--- src/rtl/seg7_scan_ctrl_pkg.sv ---
// seg7_scan_ctrl_pkg: register map, CTRL field layout and scan FSM states
package seg7_scan_ctrl_pkg;
    localparam logic [1:0] REG_DATA = 2'd0;
    localparam logic [1:0] REG_DPMASK = 2'd1;
    localparam logic [1:0] REG_CTRL = 2'd2;
    localparam int CTRL_ON_BIT = 0;
    localparam int CTRL_BRI_LSB = 4;
    localparam int CTRL_BRI_W = 4;
    localparam int CTRL_BLANK_LSB = 8;
    typedef enum logic [1:0] {IDLE, GUARD, DRIVE} state_t;
endpackage

--- src/rtl/seg7_scan_ctrl_if.sv ---
// seg7_scan_ctrl_if: CPU data bus as seen by the display peripheral
interface seg7_scan_ctrl_if;
    logic enable;
    logic rw;
    logic [31:0] addr;
    logic [31:0] data;
    logic [31:0] rdata;
    modport master(output enable, rw, addr, data, input rdata);
    modport slave(input enable, rw, addr, data, output rdata);
endinterface

--- src/rtl/seg7_hex_decode.sv ---
// seg7_hex_decode: hex nibble to active-low segment pattern, bit 0 = a .. bit 6 = g
module seg7_hex_decode (
    input  logic [3:0] hex,
    output logic [6:0] seg
);
    always_comb begin
        seg = 7'h7F;
        case (hex)
            4'h0: seg = 7'h40;
            4'h1: seg = 7'h79;
            4'h2: seg = 7'h24;
            4'h3: seg = 7'h30;
            4'h4: seg = 7'h19;
            4'h5: seg = 7'h12;
            4'h6: seg = 7'h02;
            4'h7: seg = 7'h78;
            4'h8: seg = 7'h00;
            4'h9: seg = 7'h10;
            4'hA: seg = 7'h08;
            4'hB: seg = 7'h03;
            4'hC: seg = 7'h46;
            4'hD: seg = 7'h21;
            4'hE: seg = 7'h06;
            default: seg = 7'h0E;
        endcase
    end
endmodule

--- src/rtl/seg7_scan_ctrl.sv ---
// seg7_scan_ctrl: bus-mapped multiplexed 7-segment scanner with guard interval, PWM and frame snapshot
module seg7_scan_ctrl
    import seg7_scan_ctrl_pkg::*;
#(
    parameter logic [31:0] BASE = 32'h10,
    parameter int NDIGITS = 4,
    parameter int PRESCALE_BITS = 6,
    parameter int DWELL_TICKS = 16,
    parameter int GUARD_TICKS = 2
) (
    input  logic clk,
    input  logic reset,
    seg7_scan_ctrl_if.slave bus,
    output logic [7:0] seg,
    output logic [NDIGITS-1:0] an,
    output logic frame_strobe
);
    localparam int DW = NDIGITS > 1 ? $clog2(NDIGITS) : 1;
    localparam int GW = $clog2(GUARD_TICKS + 1);
    localparam int WW = $clog2(DWELL_TICKS);
    localparam logic [DW-1:0] LAST_DIGIT = DW'(NDIGITS - 1);
    localparam logic [GW-1:0] LAST_GUARD = GW'(GUARD_TICKS - 1);
    localparam logic [WW-1:0] LAST_DWELL = WW'(DWELL_TICKS - 1);

    logic [4*NDIGITS-1:0] data_r, shadow_data;
    logic [NDIGITS-1:0] dp_r, shadow_dp, blank_r;
    logic on_r;
    logic [CTRL_BRI_W-1:0] bri_r;
    logic [31:0] off, rd_val;
    logic in_range, wr_en, rd_en;
    logic [PRESCALE_BITS-1:0] pcnt;
    logic tick;
    state_t state, state_n;
    logic [DW-1:0] digit, digit_n;
    logic [GW-1:0] gcnt, gcnt_n;
    logic [WW-1:0] dwell, dwell_n;
    logic wrap, load, lit;
    logic [3:0] nibble;
    logic [6:0] hex_seg;
    logic unused_data;

    assign off = bus.addr - BASE;
    assign in_range = off < 32'd3;
    assign wr_en = bus.enable && bus.rw && in_range;
    assign rd_en = bus.enable && !bus.rw && in_range;
    assign unused_data = ^bus.data;

    always_comb rd_val = off[1:0] == REG_DATA ? 32'(data_r) :
                         off[1:0] == REG_DPMASK ? 32'(dp_r) :
                         (32'(blank_r) << CTRL_BLANK_LSB) | (32'(bri_r) << CTRL_BRI_LSB) | (32'(on_r) << CTRL_ON_BIT);

    always_ff @(posedge clk or posedge reset) begin
        if (reset) begin
            data_r <= '0;
            dp_r <= '0;
            on_r <= 1'b1;
            bri_r <= '1;
            blank_r <= '0;
            bus.rdata <= '0;
        end else begin
            bus.rdata <= rd_en ? rd_val : '0;
            if (wr_en && off[1:0] == REG_DATA) data_r <= bus.data[4*NDIGITS-1:0];
            if (wr_en && off[1:0] == REG_DPMASK) dp_r <= bus.data[NDIGITS-1:0];
            if (wr_en && off[1:0] == REG_CTRL) begin
                on_r <= bus.data[CTRL_ON_BIT];
                bri_r <= bus.data[CTRL_BRI_LSB +: CTRL_BRI_W];
                blank_r <= bus.data[CTRL_BLANK_LSB +: NDIGITS];
            end
        end
    end

    assign tick = &pcnt;

    always_comb begin
        state_n = state;
        digit_n = digit;
        gcnt_n = gcnt;
        dwell_n = dwell;
        wrap = 1'b0;
        load = 1'b0;
        if (tick) begin
            if (!on_r) begin
                state_n = IDLE;
            end else if (state == IDLE) begin
                state_n = GUARD;
                digit_n = '0;
                gcnt_n = '0;
                load = 1'b1;
            end else if (state == GUARD) begin
                state_n = gcnt == LAST_GUARD ? DRIVE : GUARD;
                gcnt_n = gcnt == LAST_GUARD ? gcnt : gcnt + 1'b1;
                dwell_n = '0;
            end else if (dwell == LAST_DWELL) begin
                state_n = GUARD;
                gcnt_n = '0;
                wrap = digit == LAST_DIGIT;
                load = wrap;
                digit_n = wrap ? '0 : digit + 1'b1;
            end else begin
                dwell_n = dwell + 1'b1;
            end
        end
    end

    // brightness is read live so PWM duty changes take effect mid-frame
    assign lit = state == DRIVE && 32'(dwell) < 32'(bri_r) && !blank_r[digit];
    assign nibble = shadow_data[4*digit +: 4];

    seg7_hex_decode u_hex (
        .hex(nibble),
        .seg(hex_seg)
    );

    // an/seg come from the settled state register, so they switch together one clk later
    always_ff @(posedge clk or posedge reset) begin
        if (reset) begin
            pcnt <= '0;
            state <= GUARD;
            digit <= '0;
            gcnt <= '0;
            dwell <= '0;
            shadow_data <= '0;
            shadow_dp <= '0;
            frame_strobe <= 1'b0;
            an <= '1;
            seg <= 8'hFF;
        end else begin
            pcnt <= pcnt + 1'b1;
            state <= state_n;
            digit <= digit_n;
            gcnt <= gcnt_n;
            dwell <= dwell_n;
            frame_strobe <= wrap;
            if (load) begin
                shadow_data <= data_r;
                shadow_dp <= dp_r;
            end
            an <= lit ? ~(NDIGITS'(1) << digit) : '1;
            seg <= lit ? {~shadow_dp[digit], hex_seg} : 8'hFF;
        end
    end
endmodule

--- src/flat_wrapper.sv ---
// flat-port wrapper written by rule: the top's interface ports become plain ports
module seg7_scan_ctrl_flat import seg7_scan_ctrl_pkg::*;
#(
    parameter logic [31:0] BASE = 32'h10,
    parameter int NDIGITS = 4,
    parameter int PRESCALE_BITS = 6,
    parameter int DWELL_TICKS = 16,
    parameter int GUARD_TICKS = 2
)
  (clk, reset, seg, an, frame_strobe, bus_enable, bus_rw, bus_addr, bus_data, bus_rdata);
  seg7_scan_ctrl_if bus_i ();
  input  logic clk;
  input  logic reset;
  output logic [7:0] seg;
  output logic [NDIGITS-1:0] an;
  output logic frame_strobe;
  input wire logic [$bits(bus_i.enable)-1:0] bus_enable;
  input wire logic [$bits(bus_i.rw)-1:0] bus_rw;
  input wire logic [$bits(bus_i.addr)-1:0] bus_addr;
  input wire logic [$bits(bus_i.data)-1:0] bus_data;
  output wire logic [$bits(bus_i.rdata)-1:0] bus_rdata;
  assign bus_i.enable = bus_enable;
  assign bus_i.rw = bus_rw;
  assign bus_i.addr = bus_addr;
  assign bus_i.data = bus_data;
  assign bus_rdata = bus_i.rdata;
  seg7_scan_ctrl #(.BASE(BASE), .NDIGITS(NDIGITS), .PRESCALE_BITS(PRESCALE_BITS), .DWELL_TICKS(DWELL_TICKS), .GUARD_TICKS(GUARD_TICKS)) u_core (.clk(clk), .reset(reset), .bus(bus_i), .seg(seg), .an(an), .frame_strobe(frame_strobe));
endmodule
--- config.mk ---
export PLATFORM = ihp-sg13g2
export DESIGN_NAME = seg7_scan_ctrl_flat
export DESIGN_NICKNAME = d
export VERILOG_FILES = /design/src/rtl/seg7_scan_ctrl_pkg.sv /design/src/rtl/seg7_scan_ctrl_if.sv /design/src/rtl/seg7_hex_decode.sv /design/src/rtl/seg7_scan_ctrl.sv /design/src/flat_wrapper.sv
export SDC_FILE = /design/constraint.sdc
export NUM_CORES = 1
export LEC_CHECK = 0
export CELL_PAD_IN_SITES_DETAIL_PLACEMENT = 1
export CELL_PAD_IN_SITES_GLOBAL_PLACEMENT = 2
export CORE_UTILIZATION = 38
export DETAILED_ROUTE_END_ITERATION = 12
export DONT_BUFFER_PORTS = 1
export HOLD_SLACK_MARGIN = 0.05
export PLACE_DENSITY = 0.72
export SYNTH_ARGS = -nofsm -noshare
export SYNTH_HDL_FRONTEND = slang
export SYNTH_SLANG_ARGS = --single-unit
--- constraint.sdc ---
create_clock -name clk -period 3.5 [get_ports clk]
set_clock_uncertainty 0.1 [all_clocks]
set_input_delay 0.525 -clock clk [delete_from_list [all_inputs] [get_ports clk]]
set_output_delay 0.525 -clock clk [all_outputs]
set_load 0.03 [all_outputs]
==> flow_summary.json <==
{
  "fanout_violations": 1,
  "cts_made_buffers": 17,
  "slowest_delay_ns": 0.49,
  "cts_hold_buf": 0,
  "worst_relative_slew_slack_pct": 80.56,
  "tritoncts": "built",
  "start_to_end_type_of_the_worst_setup_path": "reg2reg",
  "flow.area_growth_from_synthesis_pct": 10.41,
  "worst_path_buf_inv": 1,
  "portBuffers": 0,
  "timing.final.max_slew_violations": 0,
  "dominantRegCellSynth": "sg13g2_dfrbpq_1",
  "synth_cells": 397,
  "crit_path_top_delay_cell": "sg13g2_a21oi_1",
  "max-clock-path-buffers": 2,
  "cp_cell_sequence": "and4_1 > nand4_1 > a21oi_1 > buf_1 > mux2_1",
  "synth.yosys.seq_area_share_pct": 57.81,
  "total_power_mw": 2.498,
  "post_synth_num_cell_types": 30,
  "fin_nets": 499,
  "global_route_wire_length_before_repair_um": 23410,
  "register_clock_pin_slew_on_the_reported_worst_setup_and_hold_paths_ns": 0.03,
  "total_number_of_clock_tree_sinks": 94,
  "dr.first_iter.drc_count": 97,
  "max_cap_violations": 0,
  "grt_antenna_before_repair": 0,
  "pwr_density_cell_mw_per_mm2": 284.1,
  "largest_fanout_on_the_critical_path": 8,
  "max_slew.worst_pin.slew_ns": 0.4875,
  "syn-cell-area_sq_mm": 0.007965,
  "postCtsSetupBuffers": 0,
  "ys_ff_latch": 94,
  "wirelength_um": 15460,
  "core_area_sq_mm": 0.02021,
  "gp_routability_congestion": 0.5475,
  "rsz0062_at_grt": "no",
  "run_status": "finished with violations",
  "crit_path_start_kind": "register",
  "die_h_um": 179.8,
  "overflow_left_after_global_routing": 0,
  "vdd.ir_drop.worst_mv": 2.555,
  "detailroute.via_count": 2827,
  "ctsHtreeMaxLevel": 4,
  "setup-violations-final": 0,
  "drive_above_1_share_pct": 4.872,
  "cts_repair_resize_count": 0,
  "fp.dieArea_sq_mm": 0.03232,
  "synthMostInstantiatedCell": "sg13g2_dfrbpq_1",
  "routedWlPerCell_um": 35.87,
  "lkg_pwr_nw": 728.6,
  "hold_violations": 0,
  "finalCriticalPeriod_ns": 1.995,
  "n_antenna_cell": 0,
  "critical_path_arrival_ns": 2.07,
  "ios": 113,
  "required_ns": 3.58,
  "synthDominantAreaCellType": "sg13g2_dfrbpq_1",
  "finalCritPeriodShare_pct": 56.99,
  "cp-end-kind": "register",
  "synth_top_cells_by_area": "sg13g2_dfrbpq_1 58%, sg13g2_mux2_1 12%, sg13g2_a21oi_1 3.1%",
  "fmax_mhz": 501.4,
  "synth.avg_cell_area_sq_um": 20.06,
  "failed_checks": "max-fanout violations",
  "tap_cells": 0,
  "clk_root_buffer_cell": "sg13g2_buf_8",
  "via_count_of_the_first_global_routing_pass": 3144,
  "gr-usage-all-layers_pct": 6.680,
  "synth.top_cell.area_share_pct": 57.81,
  "grt_start_max_net_pins": 17,
  "drt-pass1-iter-count": 4,
  "hold_class": "reg2reg",
  "synth_top_cells_by_count": "94 x sg13g2_dfrbpq_1, 53 x sg13g2_mux2_1, 31 x sg13g2_inv_1",
  "die_w_um": 179.8,
  "floorplan_row_count": 37,
  "insertion_delay_ns": 0.30,
  "cp_top_family": "simple AND/OR/NAND/NOR gates",
  "initial_cell_density_of_the_core_pct": 39.42,
  "hpwl_um": 12230,
  "footprint_of_the_multi_input_gates_sq_mm": 0.002898,
  "register_area_sq_mm": 0.004605,
  "detailed_route_drc_error_count": 0,
  "final.fill_count": 1303,
  "setup-tns-final_ns": 0,
  "detail-route-antenna-nets": 0,
  "avgViaCountPerCell": 6.559,
  "yosys_warnings": 1
}
## logic make-up (layout without fill, tap and decap cells)
family                    count (synthesis)  count (layout)  share of synthesized area [%]
DFF                                      94              94                          57.81
other                                     1              16                        0.09112
xor gates and xnor gates                  7               7                          1.276
AOI/OAI and AO/OA                        47              47                          5.533
and+or+nand+nor                         124             124                          14.62
buffers and inverters                    65              84                          5.718
muxes                                    59              59                          14.94
## layout by cell type, fill, tap and decap left out, drive strengths merged, types with 7 or more instances in the layout
master,count
a21oi,27
and2,9
and4,7
buf,50
dfrbpq,94
inv,34
mux2,53
nand2,20
nand2b,8
nand3,16
nor2,20
nor3,16
nor4,11
o21ai,14
tielo,16
## path summary, 6_finish.rpt
path / from / to / cells past startpoint / slack, ns
worst max-delay path: u_core.pcnt[0]$_DFF_PP0_ / u_core.shadow_data[9]$_DFFE_PP0P_ / 5 / 1.51
worst min-delay path: u_core.pcnt[3]$_DFF_PP0_ / u_core.pcnt[3]$_DFF_PP0_ / 1 / 0.19
worst max register to register: u_core.pcnt[0]$_DFF_PP0_ / u_core.shadow_data[9]$_DFFE_PP0P_ / 5 / 1.51
worst min register to register: u_core.pcnt[3]$_DFF_PP0_ / u_core.pcnt[3]$_DFF_PP0_ / 1 / 0.19
max in group asynchronous: reset / u_core.seg[2]$_DFF_PP1_ / 5 / 2.07
min in group asynchronous: reset / u_core.bri_r[0]$_DFFE_PP1P_ / 1 / 0.41
## registers in the layout (all words and copies together), names as in the netlist
name	count
u_core.an	4
u_core.blank_r	4
u_core.bri_r	4
u_core.bus.rdata	16
u_core.data_r	16
u_core.digit	2
u_core.dp_r	4
u_core.dwell	4
u_core.frame_strobe	1
u_core.gcnt	2
u_core.on_r	1
u_core.pcnt	6
u_core.seg	8
u_core.shadow_data	16
u_core.shadow_dp	4
u_core.state	2
## report_power, final
part | switching, mW | internal (mW)
clock | 0.326 | 0.686
combinational | 0.0316 | 0.00563
sequential | 0.000000000658 | 1.45
total | 0.358 | 2.14
## worst reg2reg max path, stage delays in order (launching register included)
cell and delay [ns]:
sg13g2_dfrbpq_1 0.23, sg13g2_and4_1 0.23, sg13g2_nand4_1 0.31, sg13g2_a21oi_1 0.49, sg13g2_buf_1 0.30, sg13g2_mux2_1 0.21
## final cells by class
type                    instances  share of cell area (%)
repair buffers                 33                   2.723
multi-input cells             237                   32.95
clock buffers                  17                   8.521
inverters                      32                   2.001
clock inverters                 2                  0.1238
tie cells                      16                   1.320
flip-flops and latches         94                   52.36
## routing by layer
metal | up-vias | wire length (um) | track usage [%]
Metal1 | 1498 | - | -
Metal2 | 1307 | 7922 | 15.74
Metal3 | 22 | 7461 | 11.38
Metal4 | 0 | 76 | 0
Metal5 | - | 0 | 0
## through the flow
stage | hold slack [ns] | worst slack, ns | utilization, % | area [sq um] | instances
floorplan | 0.1590 | 1.046 | - | 8074 | 412
global placement | 0.1692 | 1.340 | 39.76 | 8034 | 412
detailed placement | 0.1747 | 1.334 | 39.76 | 8034 | 412
CTS | 0.1893 | 1.471 | 43.52 | 8794 | 431
global route | 0.2003 | 1.374 | 43.52 | 8794 | 431
finish | 0.1881 | 1.505 | 43.52 | 8794 | 431
No activity file was read; power rests on OpenSTA's default activity.
